<file path="config.mk">
export PLATFORM = asap7
export DESIGN_NAME = prio_code_decoder
export DESIGN_NICKNAME = d
export VERILOG_FILES = /design/src/rtl/prio_code_decoder_pkg.sv /design/src/rtl/prio_code_decoder_idx_onehot.sv /design/src/rtl/prio_code_decoder.sv
export SDC_FILE = /design/constraint.sdc
export NUM_CORES = 1
export LEC_CHECK = 0
export ABC_AREA = 1
export ABC_CLOCK_PERIOD_IN_PS = 285
export BUFFER_PORTS_ARGS = -buffer_cell BUFx2_ASAP7_75t_R
export CORE_MARGIN = 1.5
export CORE_UTILIZATION = 45
export CORNER = TC
export DETAILED_ROUTE_END_ITERATION = 10
export GPL_TIMING_DRIVEN = 0
export PLACE_DENSITY = 0.7
export SYNTH_ARGS = -nofsm -noshare
export SYNTH_HDL_FRONTEND = slang
export SYNTH_HIERARCHICAL = 1
export SYNTH_MINIMUM_KEEP_SIZE = 0
export SYNTH_SLANG_ARGS = --single-unit
export TNS_END_PERCENT = 5
</file>
<file path="constraint.sdc">
# times in ps, capacitances in fF
create_clock -name clk -period 285 [get_ports clk]
set_input_delay 42.75 -clock clk [delete_from_list [all_inputs] [get_ports clk]]
set_output_delay 42.75 -clock clk [all_outputs]
set_load 5 [all_outputs]
</file>
<file path="src/rtl/prio_code_decoder_pkg.sv">
// Constants shared by the priority encoder and decoder: code space, terminator
// and decoder FSM state encoding.
package prio_code_decoder_pkg;
   localparam int         WIDTH     = 16;
   localparam int         IDX_W     = $clog2(WIDTH);
   localparam logic [7:0] NONE_CODE = 8'hF0;

   localparam logic [1:0] ACCUM   = 2'd0;
   localparam logic [1:0] EMIT_HI = 2'd1;
   localparam logic [1:0] EMIT_LO = 2'd2;
endpackage

</file>
<file path="src/rtl/prio_code_decoder_idx_onehot.sv">
// Turns an 8-bit index code into a WIDTH-bit one-hot vector; codes outside
// 0..WIDTH-1 produce an all-zero vector and in_range=0.
module idx_onehot
   import prio_code_decoder_pkg::*;
(
   input  logic [7:0]       code,
   output logic [WIDTH-1:0] onehot,
   output logic             in_range
);

   logic [WIDTH-1:0] one;

   assign one      = {{(WIDTH-1){1'b0}}, 1'b1};
   assign in_range = (code < 8'(WIDTH));
   assign onehot   = in_range ? (one << code[IDX_W-1:0]) : '0;

endmodule

</file>
<file path="src/rtl/prio_code_decoder.sv">
// Rebuilds a WIDTH-bit vector from a frame of bit-index codes closed by NONE_CODE
// and streams it out as two bytes, high byte first.
module prio_code_decoder
   import prio_code_decoder_pkg::*;
#(
   parameter int MAX_CODES = 16
)
(
   input  logic       clk,
   input  logic       rst,
   input  logic [7:0] code_in,
   input  logic       code_valid,
   output logic       code_ready,
   output logic [7:0] out_byte,
   output logic       out_valid,
   output logic       out_last,
   input  logic       out_ready,
   input  logic       clr_flags,
   output logic       err_code,
   output logic       ovf,
   output logic [7:0] frame_cnt,
   output logic [1:0] dbg_state
);

   // Handshakes: a word moves on a rising edge where valid and ready are both high.
   // The producer holds data stable while valid & !ready; ready never depends on valid.
   localparam int CNT_W = $clog2(MAX_CODES + 1);

   logic [1:0]       state;
   logic [WIDTH-1:0] acc;
   logic [WIDTH-1:0] out_reg;
   logic [CNT_W-1:0] cnt;
   logic [WIDTH-1:0] onehot;
   logic             in_range;
   logic             code_xfer;
   logic             out_xfer;
   logic             is_none;
   logic             hit_max;
   logic             set_err;
   logic             set_ovf;

   idx_onehot u_idx_onehot (
      .code     (code_in),
      .onehot   (onehot),
      .in_range (in_range)
   );

   assign code_ready = (state == ACCUM);
   assign code_xfer  = code_valid & code_ready;
   assign out_xfer   = out_valid & out_ready;
   assign is_none    = (code_in == NONE_CODE);
   assign hit_max    = (cnt == CNT_W'(MAX_CODES - 1));
   assign set_err    = code_xfer & !in_range & !is_none;
   assign set_ovf    = code_xfer & in_range & hit_max;
   assign dbg_state  = state;

   always_ff @(posedge clk or posedge rst) begin
      if (rst) begin
         state     <= ACCUM;
         acc       <= '0;
         cnt       <= '0;
         out_reg   <= '0;
         frame_cnt <= 8'd0;
      end else begin
         case (state)
            ACCUM: begin
               if (code_xfer) begin
                  if (in_range) begin
                     if (hit_max) begin
                        out_reg <= acc | onehot;
                        acc     <= '0;
                        cnt     <= '0;
                        state   <= EMIT_HI;
                     end else begin
                        acc <= acc | onehot;
                        cnt <= cnt + 1'b1;
                     end
                  end else if (is_none) begin
                     out_reg <= acc;
                     acc     <= '0;
                     cnt     <= '0;
                     state   <= EMIT_HI;
                  end
               end
            end
            EMIT_HI: if (out_ready) state <= EMIT_LO;
            EMIT_LO: begin
               if (out_ready) begin
                  state     <= ACCUM;
                  frame_cnt <= frame_cnt + 8'd1;
               end
            end
            default: state <= ACCUM;
         endcase
      end
   end

   // A flag being set in the same cycle as clr_flags stays set.
   always_ff @(posedge clk or posedge rst) begin
      if (rst) begin
         err_code <= 1'b0;
         ovf      <= 1'b0;
      end else begin
         if (set_err)        err_code <= 1'b1;
         else if (clr_flags) err_code <= 1'b0;
         if (set_ovf)        ovf <= 1'b1;
         else if (clr_flags) ovf <= 1'b0;
      end
   end

   always_comb begin
      out_byte  = 8'h00;
      out_valid = 1'b0;
      out_last  = 1'b0;
      case (state)
         EMIT_HI: begin
            out_byte  = out_reg[WIDTH-1:WIDTH-8];
            out_valid = 1'b1;
         end
         EMIT_LO: begin
            out_byte  = out_reg[7:0];
            out_valid = 1'b1;
            out_last  = 1'b1;
         end
         default: ;
      endcase
   end

   logic unused_xfer;
   assign unused_xfer = out_xfer;

endmodule
</file>
* After elaboration in Yosys (flattened, before gate mapping)
Cells that the tools add are included.
** Cells by class
- $add $sub $neg :: 2
- Magnitude comparators :: 1
- Eq/ne operators :: 10
- Shift operators :: 1
- Mux-type cells :: 23
- Bitwise logic cells :: 6
- Reductions and logical operators :: 11
** Operators with widths (number)
- 16-bit two-way mux :: 7
- 16-bit bitwise OR :: 1
- 8-bit one-hot mux with 2 select lines :: 1
- 1-bit by 4-bit << shifter with 16-bit output (first input constant) :: 1
- 5-bit two-way mux :: 3
- 2-bit two-way mux :: 6
- 8-bit by 1-bit adder with 8-bit output (second input constant) :: 1
- 8-bit == test (second input constant) :: 1
- 8-bit by 5-bit < comparator with 1-bit output (second input constant) :: 1
- 2-bit one-hot mux with 3 select lines :: 1
- 2-bit nonzero test :: 3
- 5-bit by 1-bit adder with 5-bit output (second input constant) :: 1
- 1-bit AND :: 5
- 5-bit by 4-bit == test with 1-bit output (second input constant) :: 1
- 1-bit two-way mux :: 5
- 5-bit AND reduction :: 1
- 2-bit by 1-bit inequality test with 1-bit output (second input constant) :: 2
- 2-bit inequality test (second input constant) :: 2
- 4-bit AND reduction :: 1
- 3-bit by 1-bit inequality test with 1-bit output (second input constant) :: 1
- 3-bit by 2-bit inequality test with 1-bit output (second input constant) :: 1
- 3-bit AND reduction :: 1
- 2-bit by 1-bit == test with 1-bit output (second input constant) :: 1
- 2-bit == test (second input constant) :: 1
- 4 further kinds :: 5
** Storage, ports and cells
- Flip-flop bits (word level) :: 49
- Output and inout port bits :: 23

* Longest topological paths before layout
Gate-level depths: netlist of run 1.
- Depth in word-level cells :: 5
- Gate-level depth with buffers :: 10

* Modules after synthesis
Netlist of run 1, hierarchy kept.
** Modules (own cells, without submodules)
- prio_code_decoder :: instances 1, cells each 289, area an instance 41.159 µm², sequential area each 18.575 µm²
- idx_onehot :: instances 1, cells each 36, area an instance 4.039 µm², sequential area each 0.000 µm²

* Worst setup path before layout of run 1
No wires, ideal clock.
- Path kind :: input-to-reg
- Start :: input port code_in[7]
- End :: register acc[0]
- Library setup time :: 23.5 ps
- Arrival :: 256.6 ps
- Path slack :: 4.9 ps
- Stages on the path :: 9
- Buffers on the path :: 2
- Cells stage by stage :: NOR2x2 > AND2x2 > BUFx3 > INVx2 > OAI21x1 > NAND2x2 > NOR2x2 > BUFx12f > AOI21x1
** On the way
- Cells in the longest elaborated chain, start to end :: 5
** RTL lines
- start, declared :: line prio_code_decoder.sv:11 : input logic [7:0] code_in,
- 8-bit by 5-bit < comparator with 1-bit output * :: line prio_code_decoder_idx_onehot.sv:14 : assign in_range = (code < 8'(WIDTH));
- net in_range :: line prio_code_decoder.sv:34 : logic in_range;
- 16-bit two-way mux :: line prio_code_decoder_idx_onehot.sv:15 : assign onehot = in_range ? (one << code[IDX_W-1:0]) : '0;
- 16-bit bitwise OR :: line prio_code_decoder.sv:75 : acc <= acc | onehot;
- 16-bit two-way mux :: line prio_code_decoder.sv:69 : if (hit_max) begin
- 16-bit two-way mux :: line prio_code_decoder.sv:68 : if (in_range) begin
- end signal, assigned :: line prio_code_decoder.sv:75
- end, declared :: line prio_code_decoder.sv:30 : logic [WIDTH-1:0] acc;
Mark *: on every way through the listed nets, which the timed path passes. The rest lies on a longest branch.
A chain may end at the register's enable or synchronous reset.

* Worst setup path after layout of run 1
- Start :: register state[1], in the netlist dbg_state[1]
- End :: output port out_byte[0]
** On the way
- Cells in the longest elaborated chain, start to end :: 2
** RTL lines
- start, declared :: line prio_code_decoder.sv:29 : logic [1:0] state;
- start signal, assigned :: line prio_code_decoder.sv:59 : state <= ACCUM;
- start signal, assigned :: line prio_code_decoder.sv:73 : state <= EMIT_HI;
- start signal, assigned :: line prio_code_decoder.sv:82 : state <= EMIT_HI;
- 2-bit == test / 2-bit by 1-bit == test with 1-bit output (equally long branches) :: line prio_code_decoder.sv:115 : case (state)
- 8-bit one-hot mux with 2 select lines * :: line prio_code_decoder.sv:115
- end, declared :: line prio_code_decoder.sv:14 : output logic [7:0] out_byte,
Every way passes the cells marked *; elsewhere a longest branch is shown, timed or not.

==> results of run 1 <==
==> per-stage QoR <==
stage	setup TNS [ps]	area (µm²)	hold slack [ps]	setup slack (ps)	instances
floorplan	0	47.3	49.9	4.89	373
global placement	-1184	51.9	57.3	-53.0	480
detailed placement	-1201	52.3	57.9	-53.7	481
CTS	-60.8	55.8	7.35	-9.34	506
global route	-250	56.1	6.38	-21.8	506
finish	-74.6	56.1	9.11	-10.6	506
==> kinds of logic after synthesis <==
group,after synthesis
xor gates and xnor gates,8
and+or+nand+nor,119
AOI/OAI and AO/OA,71
other,1
DFF,49
buffers and inverters,77
==> worst min-delay path: cells and delay by family <==
kind | cells | cell delay (ps)
compound gates | 2 | 23
buf+inv | 1 | 19
simple gates | 1 | 7
==> how the worst max path moves through the flow <==
stage	from	end	slack, ps	cells after the start
after global placement	code_in[4]	acc[0]	-53	10
final	dbg_state[1]	out_byte[0]	-11	6
after global routing	dbg_state[1]	out_byte[2]	-22	6
after floorplan	code_in[7]	acc[0]	5	9
after CTS	dbg_state[1]	out_byte[0]	-9	6
after detailed placement	code_in[4]	acc[0]	-54	10
==> area by class of cell <==
type	count	area [µm²]
tie	49	2.14
sequential	49	18.6
tap	72	2.10
buffer	15	2.29
clock buffer	6	0.569
multi-input combinational	199	22.3
timing repair buffer	52	4.96
fill	526	41.0
clock inverter	2	0.146
inverter	62	3.02
==> where the power goes <==
part,internal [mW],switching (mW),total (mW)
sequential,0.270,0.0414,0.311
combinational,0.140,0.179,0.318
clock,0.0357,0.0672,0.103
==> per-layer routing <==
| metal | vias up | track usage (%) | wire length (µm) |
|---|---|---|---|
| M5 | 0 | 1.54 | 19 |
| M7 | - | 0 | 0 |
| M1 | 1176 | - | - |
| M4 | 21 | 1.76 | 52 |
| M6 | 0 | 0 | 0 |
| M3 | 112 | 12.7 | 401 |
| M2 | 1617 | 13.4 | 305 |
==> placed cells by master (no fill, tap or decap), drive strengths merged <==
master / synthesis / final
AND2: 5 / 5
AND3: 4 / 4
AO21: 19 / 19
AO22: 8 / 8
AO32: 1 / 1
AOI21: 20 / 20
BUF: 15 / 73
DFFASRHQN: 49 / 49
INV: 62 / 64
NAND2: 49 / 49
NAND3: 22 / 22
NOR2: 35 / 36
OA21: 2 / 2
OAI21: 18 / 18
OAI22: 3 / 3
OR3: 4 / 4
TIEHI: 1 / 49
XNOR2: 1 / 1
XOR2: 7 / 7
==> timing repair <==
action,in CTS,in global routing
pin swaps,9,2
endpoints found under the hold margin,21,0
hold buffers,3,0
gates resized for setup,50,6
setup buffers,13,0
setup endpoints to repair,32,41
gates cloned,1,0
==> results by group, run 1 <==
Outcome
  • Failing checks: setup timing
  • Outcome: finished with violations

Power
  • Pwr/cell area: ~13000 nW/µm²
  • Pleak: approximately 41 nW
  • VDD IR max: between 0.004 and 0.005 V
  • Total power: 0.733 mW

Worst setup path
  • Slowest cell delay on critical path: approximately 70 ps
  • Top delay family on crit path: buffers and inverters
  • Crit Path Class: flop to output port
  • Crit path arrival time: 253 ps
  • Crit path top cell by count: BUFx6f
  • Worst path buffer plus inverter count: 4
  • Reg2reg path depth: 8
  • Reg-to-reg startpoint: cnt[0]
  • Capturing point of the worst reg2reg path: acc[0]
  • CP Data Required Time: 242 ps
  • Reg-to-reg slack, setup: 3 ps
  • Crit end category: output port
  • Slowest-stage cell, CP: DFFASRHQNx1
  • CP startpoint kind: flop
  • Crit-path cells: BUFx3, NOR2x2, BUFx6f, BUFx6f, AO22x2, BUFx6f
  • Critical Path Fanout Max: 4

Floorplanning
  • Die H: 13.0 µm
  • Full die area: roughly 170 µm²
  • Placement row count: 36
  • Core ar.: 97.1 µm²
  • Die width: 13.0 µm
  • Starting Density: 46.5%
  • Io pins: 36

Placed design
  • Number of I/O port buffers: 35
  • Post-DP HPWL: 591 µm
  • Gp weighted congestion: 0.526

Synthesis
  • Post-synth ARST share: between 90% and 100%
  • Synth warn: 33
  • Synth top cells by count: INVx1 (57), DFFASRHQNx1 (49), NAND2x1 (47), NOR2x1 (31)
  • Compound-cell area share of the yosys netlist: 17.5%
  • Share of the synthesized area in the top cell type: slightly above 40%
  • Mapped Cells: about 330
  • Cell taking the most area after synthesis: DFFASRHQNx1
  • Syn Area/Cell: 0.139 µm²
  • Most used DFF post-synth: DFFASRHQNx1
  • Sequential element share of the synthesized area: 41.1%
  • Simple-Gate Fraction of Synth Area: 28.1%
  • Post-synthesis xor/xnor area fraction: under 10%
  • Largest family of logic cells by synthesized area: simple AND/OR/NAND/NOR gates
  • Adder-Cell Fraction of Synth Area: 0%
  • Synth top area cells: DFFASRHQNx1 (41%), NAND2x1 (9.1%), NAND3x1 (7.1%)
  • Synth cell types: 30
  • Netlist Area Pre-Place: roughly 45 µm²
  • Flops & latches, synth: 49
  • Most frequent cell after synthesis: INVx1

Run
  • Max Cap Violations: 0

Clock network
  • Clk slew on worst S/H paths: 47 ps
  • CTS buffer count: 5
  • CTS tree: done
  • CTS HTree Levels: 2
  • Worst-Skew Late Latency: 58 ps
  • Max clock buf depth: 2
  • CTS sink cnt: 49
  • Clk root buf: BUFx2

GRT
  • Largest net degree at the start of global routing: 31
  • First-pass GRT wire length: ~1300 µm
  • Vias in the first global route: between 2000 and 3000
  • Remaining global-route overflow: 0
  • Gr usage total: between 6 and 7%

Timing
  • Post-route minimum period: 296 ps
  • Final hold violations: 0
  • Final setup viols: 10
  • Slew @ Worst Pin: around 95 ps
  • Layout Skew: 6.88 ps
  • Setup repair after global routing missed its margin: yes
  • Max frequency: 3.38 GHz
  • Slew margin rel.: between 70% and 80%
  • Final Cycle Share: 104%
  • Slew Viols, Final: 0
  • Final setup margin: -10.6 ps

Final layout
  • Nets: 446
  • Antenna cell count: 0
  • Share of cells above drive strength 1: 27.0%
  • Final core utilization: between 50 and 60%
  • P&R area growth vs syn: 24.1%

Worst hold path
  • Min-Delay Endpoint: dbg_state[0]
  • Hold Path Depth: 4
  • Hold Path Class: input pin to flop
  • Hold path startpoint: out_ready

Drt
  • Routed vias: 2926
  • Vias per Instance: 5.78
  • Detailed-route DRC error count: 0
  • Antenna Violating Nets Remaining: 0
  • Drt pass-1 iters: 3
  • 1st-iter DRT viols: between 40 and 50
  • Total Routed Length: between 700 and 800 µm
  • Wire length per cell: about 1.5 µm
Note: power is estimated with default switching activity, not from simulation.
==> run 2: changes to the inputs <==
==> constraint.sdc (replaced) <==
# times in ps, capacitances in fF
create_clock -name clk -period 285 [get_ports clk]
set_input_delay 28.5 -clock clk [delete_from_list [all_inputs] [get_ports clk]]
set_output_delay 28.5 -clock clk [all_outputs]
set_load 5 [all_outputs]
==> results by group, run 2 (synthesis results as in run 1) <==
Outcome
  • Outcome: complete, no violations

Drt
  • Vias per Instance: 5.71 (-1.2%)
  • Detailed-route DRC error count: 0 (unchanged)
  • 1st-iter DRT viols: 64 (+31%)
  • Antenna Violating Nets Remaining: 0 (unchanged)
  • Drt pass-1 iters: 3 (unchanged)
  • Routed vias: 2901 (-0.85%)
  • Wire length per cell: 1.48 µm (-4.1%)
  • Total Routed Length: 750 µm (-3.7%)

Worst setup path
  • Slowest-stage cell, CP: DFFASRHQNx1
  • CP Data Required Time: 257 ps (+14 ps)
  • Crit path arrival time: 252 ps (about the same)
  • Critical Path Fanout Max: 10 (+6)
  • CP startpoint kind: flop
  • Crit-path cells: BUFx3, NOR2x2, BUFx6f, AO22x1, BUFx3
  • Crit path top cell by count: BUFx3
  • Crit Path Class: flop to output port
  • Slowest cell delay on critical path: 73 ps (+3 ps)
  • Crit end category: output port

Clock network
  • CTS sink cnt: 49 (unchanged)
  • Max clock buf depth: 2 (unchanged)
  • Clk root buf: BUFx2
  • CTS buffer count: 5 (unchanged)
  • CTS HTree Levels: 2 (unchanged)
  • CTS tree: done
  • Worst-Skew Late Latency: 59 ps (about the same)
  • Clk slew on worst S/H paths: 48 ps (about the same)

Power
  • Pwr/cell area: 13100 nW/µm² (about the same)
  • Pleak: 39.2 nW (-4.8%)
  • VDD IR max: 0.00471 V (+2.9%)

Floorplanning
  • Die width: 13.0 µm (unchanged)
  • Die H: 13.0 µm (unchanged)
  • Starting Density: 46.5% (unchanged)
  • Core ar.: 97.1 µm² (unchanged)
  • Placement row count: 36 (unchanged)
  • Full die area: 170 µm² (unchanged)
  • Io pins: 36 (unchanged)

Final layout
  • Nets: 448 (+0.45%)
  • Share of cells above drive strength 1: 26.1% (-0.81 points)
  • P&R area growth vs syn: 22.4%
  • Fill cells: 534 (+1.5%)
  • Commonest non-fill, non-tap cell in the layout: INVx1
  • Most frequent cells in the layout: INVx1 (54), DFFASRHQNx1 (49), TIEHIx1 (49)
  • Antenna cell count: 0 (unchanged)

Timing
  • Slew @ Worst Pin: 96.1 ps (+1.21 ps)
  • Final Cycle Share: 98.3% (-5.4 points)
  • Setup repair after global routing missed its margin: yes
  • Slew margin rel.: 70.0% (-0.38 points)
  • Layout Skew: 8.06 ps (+1.19 ps)
  • Max frequency: 3.57 GHz (+5.5%)
  • Slew Viols, Final: 0 (unchanged)
  • Hold slack final: 1.40 ps (-7.71 ps)
  • Final hold violations: 0 (unchanged)
  • Post-route minimum period: 280 ps (-15.5 ps)
  • Final setup viols: 0 (-10)
  • TNS Setup: 0 ps (+74.6 ps)

Worst hold path
  • Hold Path Class: input pin to flop

Placed design
  • Gp weighted congestion: 0.526 (unchanged)
  • Post-DP HPWL: 591 µm (unchanged)
  • Number of I/O port buffers: 35 (unchanged)

GRT
  • Vias in the first global route: 2835 (-0.63%)
  • Remaining global-route overflow: 0 (unchanged)
  • Largest net degree at the start of global routing: 31 (unchanged)
  • First-pass GRT wire length: 1290 µm (-3.3%)
  • Gr usage total: 5.80% (-0.26 points)

Run
  • Max Cap Violations: 0 (unchanged)
-- run 2: changes by cell type in the layout (fill, tap and decap cells not counted), moves of 4 or more --
cell / change
AO22x1: +5
AO22x2: -5
BUFx2: +4
BUFx3: +8
BUFx6f: -9
-- run 2: final cells by class --
class | count | area [µm²] | area share [%]
inverter | 62 | 2.95 | 5.32
timing repair buffer | 55 | 4.69 | 8.48
buffer | 15 | 2.08 | 3.77
tie | 49 | 2.14 | 3.87
clock inverter | 2 | 0.146 | 0.264
tap | 72 | 2.10 | 3.79
multi-input combinational | 198 | 22.1 | 39.9
clock buffer | 6 | 0.569 | 1.03
sequential | 49 | 18.6 | 33.6
-- run 2: critical path: cells and delay by family (launching register included) --
kind	cells	cell delay, ps
simple gates	1	15
buf+inv	3	75
flops	1	73
compound gates	1	29
-- run 2: where the power goes --
| group | total (mW) | switching [mW] | internal, mW | leakage, nW |
|---|---|---|---|---|
| Clock | 0.103 | 0.0672 | 0.0357 | 0.801 |
| Combinational | 0.310 | 0.177 | 0.134 | 29.9 |
| Sequential | 0.310 | 0.0400 | 0.270 | 8.45 |
| Total | 0.723 | 0.284 | 0.439 | 39.2 |
-- run 2: path summary, 6_finish.rpt --
kind / startpoint / to / slack (ps) / depth (start not counted)
min in group asynchronous: rst / frame_cnt[7] / 14 / 4
hold / removal: clr_flags / ovf / 1 / 4
setup / recovery: dbg_state[1] / out_byte[4] / 5 / 5
max in group asynchronous: rst / acc[11] / 188 / 5
setup reg to reg: cnt[1] / out_reg[3] / 9 / 8
hold reg to reg: acc[1] / acc[1] / 55 / 1
-- run 2: timing repair --
item,4_1_cts,5_1_grt
cloned,0,0
pin swaps,1,2
hold buffers,6,0
endpoints found under the setup margin,32,35
setup buffers,5,8
gates resized for setup,11,16
hold endpoints to repair,23,0
-- run 2: stage by stage --
step                setup WS (ps)  cells  utilization, %  power [mW]  cell area, µm²
floorplan                    11.2    373               -       0.559            47.3
global placement            -38.8    480            53.5       0.607            51.9
detailed placement          -39.5    481            53.8       0.613            52.3
CTS                         0.875    500            55.9       0.719            54.3
global route                -5.65    508            57.0       0.753            55.3
finish                       4.90    508            57.0       0.723            55.3
-- run 2: routing by layer --
layer / global-route usage [%] / vias up / wire, µm
M7: 0 / - / 0
M6: 0 / 0 / 0
M5: 1.49 / 0 / 16
M4: 1.83 / 21 / 48
M3: 11.8 / 91 / 381
M2: 13.2 / 1610 / 303
M1: - / 1179 / -
==> run 3: changes to the inputs <==
--- a/config.mk
+++ b/config.mk
@@ -16,7 +16,5 @@
 export PLACE_DENSITY = 0.7
 export SYNTH_ARGS = -nofsm -noshare
 export SYNTH_HDL_FRONTEND = slang
-export SYNTH_HIERARCHICAL = 1
-export SYNTH_MINIMUM_KEEP_SIZE = 0
 export SYNTH_SLANG_ARGS = --single-unit
 export TNS_END_PERCENT = 5
==> results by group, run 3 <==
Timing
  • Slew margin rel.: 61.4% (-8.6 points)
  • Slew @ Worst Pin: 124 ps (+27.6 ps)
  • Final setup viols: 0 (unchanged)
  • Layout Skew: 7.19 ps (-0.869 ps)
  • Slew Viols, Final: 0 (unchanged)
  • Final hold violations: 0 (unchanged)
  • Max frequency: 3.64 GHz (+2.0%)
  • Setup repair after global routing missed its margin: no
  • Hold slack final: 4.91 ps (+3.51 ps)
  • Post-route minimum period: 275 ps (-5.42 ps)
  • Final Cycle Share: 96.4% (-1.9 points)

GRT
  • Largest net degree at the start of global routing: 28 (-9.7%)
  • Gr usage total: 5.90% (+0.10 points)
  • Vias in the first global route: 2724 (-3.9%)
  • First-pass GRT wire length: 1300 µm (+0.78%)
  • Remaining global-route overflow: 0 (unchanged)

Worst setup path
  • Crit Path Class: flop to output port
  • Crit path arrival time: 246 ps (-5 ps)
  • Critical Path Fanout Max: 8 (-2)
  • CP Data Required Time: 257 ps (about the same)
  • Crit end category: output port
  • CP startpoint kind: flop

Synthesis
  • Simple-Gate Fraction of Synth Area: 24.5% (-3.6 points)
  • Synth warn: 1 (-97%)
  • Sequential element share of the synthesized area: 42.2% (+1.1 points)
  • Flops & latches, synth: 49 (unchanged)
  • Synth top cells by count: OAI21x1 (54), DFFASRHQNx1 (49), NAND2x1 (49), INVx1 (41), NAND3x1 (18)
  • Most frequent cell after synthesis: OAI21x1
  • Most used DFF post-synth: DFFASRHQNx1
  • Adder-Cell Fraction of Synth Area: 0% (unchanged)
  • Compound-cell area share of the yosys netlist: 22.7% (+5.2 points)
  • Netlist Area Pre-Place: 44.0 µm² (-2.7%)
  • Cell taking the most area after synthesis: DFFASRHQNx1
  • Synth top area cells: DFFASRHQNx1 (42%), OAI21x1 (14%), NAND2x1 (9.7%)
  • Largest family of logic cells by synthesized area: simple AND/OR/NAND/NOR gates
  • Share of the synthesized area in the top cell type: 42.2% (+1.1 points)
  • Post-synthesis xor/xnor area fraction: 3.28% (+0.44 points)
  • Synth cell types: 26 (-13%)
  • Syn Area/Cell: 0.144 µm² (+3.7%)
  • Mapped Cells: 305 (-6.2%)
  • Post-synth ARST share: 100% (unchanged)

Floorplanning
  • Full die area: 166 µm² (-2.1%)
  • Io pins: 36 (unchanged)
  • Starting Density: 46.0% (-0.50 points)
  • Placement row count: 36 (unchanged)
  • Die width: 12.9 µm (-1.0%)
  • Die H: 12.9 µm (-1.0%)
  • Core ar.: 95.5 µm² (-1.6%)

Final layout
  • Fin area: 53.4 µm² (-3.5%)
  • Commonest non-fill, non-tap cell in the layout: OAI21x1
  • Share of cells above drive strength 1: 24.4% (-1.8 points)
  • Antenna cell count: 0 (unchanged)
  • Most frequent cells in the layout: OAI21x1 (54), DFFASRHQNx1 (49), TIEHIx1 (49)
  • Fill cells: 529 (-0.94%)
  • Nets: 426 (-4.9%)
  • P&R area growth vs syn: 21.4%

Drt
  • Drt pass-1 iters: 2 (-1)
  • Detailed-route DRC error count: 0 (unchanged)
  • Wire length per cell: 1.61 µm (+9.3%)
  • Antenna Violating Nets Remaining: 0 (unchanged)
  • Vias per Instance: 6.00 (+5.1%)
  • 1st-iter DRT viols: 85 (+33%)
  • Routed vias: 2916 (+0.52%)
  • Total Routed Length: 784 µm (+4.5%)

Worst hold path
  • Hold Path Class: input pin to flop

Power
  • Pleak: 37.0 nW (-5.6%)
  • VDD IR max: 0.00481 V (+2.2%)
  • Total power: 0.689 mW (-4.7%)
  • Pwr/cell area: 12900 nW/µm² (-1.2%)

Clock network
  • CTS sink cnt: 49 (unchanged)
  • CTS tree: done
  • CTS HTree Levels: 2 (unchanged)
  • CTS buffer count: 5 (unchanged)
  • Worst-Skew Late Latency: 59 ps (about the same)
  • Max clock buf depth: 2 (unchanged)
  • Clk root buf: BUFx2
  • Clk slew on worst S/H paths: 47 ps (about the same)

Placed design
  • Number of I/O port buffers: 35 (unchanged)
  • Area after DPL: 51.1 µm² (-2.3%)
  • Post-DP HPWL: 607 µm (+2.8%)
  • Gp weighted congestion: 0.502 (-4.5%)

Run
  • Max Cap Violations: 0 (unchanged)

Outcome
  • Outcome: complete, no violations
[run 3: repair_timing]
action / 4_1_cts / 5_1_grt
pin swaps: 0 / 2
hold endpoints to repair: 29 / 0
setup buffers: 4 / 9
hold buffers: 4 / 0
gates resized for setup: 2 / 6
setup endpoints to repair: 38 / 39
gates cloned: 0 / 0
[run 3: power by group]
group / internal [mW] / switching [mW]
logic: 0.122 / 0.176
clock network: 0.0330 / 0.0677
registers: 0.255 / 0.0364
[run 3: cells by family after synthesis]
group	Yosys count
simple gates	101
compound gates	88
flops	49
other cells	1
buf+inv	57
xor+xnor	9
[run 3: final timing paths]
path                         startpoint     endpoint  slack (ps)  cells after the start
min in group asynchronous           rst  out_reg[13]           6                      3
max                        dbg_state[0]  out_byte[6]          10                      5
max in group asynchronous           rst       acc[7]         194                      4
min reg2reg                    err_code     err_code          55                      1
max reg2reg                dbg_state[0]  out_reg[11]          15                      8
min                           clr_flags     err_code           5                      4
[run 3: critical path, stage by stage (launching register included)]
cell         delay, ps
DFFASRHQNx1         72
INVx2               21
NAND2x2             21
INVx3               14
AO22x1              29
BUFx2               28
[run 3: area by class of cell]
class / count / area (µm²) / area share, %
buffer: 12 / 1.22 / 2.29
clock buffer: 6 / 0.539 / 1.01
clock inverter: 2 / 0.160 / 0.300
inverter: 45 / 2.08 / 3.90
multi-input combinational: 198 / 22.3 / 41.7
sequential: 49 / 18.6 / 34.8
tap: 72 / 2.10 / 3.93
tie: 49 / 2.14 / 4.01
timing repair buffer: 53 / 4.32 / 8.08
[run 3: layer usage]
metal | share of wire (%) | up-vias | global-route usage [%] | wire [µm]
M4 | 8.2 | 23 | 1.80 | 64
M5 | 2.2 | 0 | 1.29 | 17
M6 | 0 | 0 | 0 | 0
M1 | - | 1153 | - | -
M2 | 41 | 1621 | 13.5 | 318
M3 | 49 | 119 | 12.1 | 384
M7 | 0 | - | 0 | 0
[run 3: metrics by stage]
stage          std cells  worst slack (ps)  utilization (%)  TNS, ps
2_1_floorplan        353              13.5                -        0
3_3_place_gp         460             -5.54             53.1    -91.2
3_5_place_dp         461             -6.61             53.5     -129
4_1_cts              477              4.73             54.9        0
5_1_grt              486             0.201             55.9        0
6_report             486              10.3             55.9        0
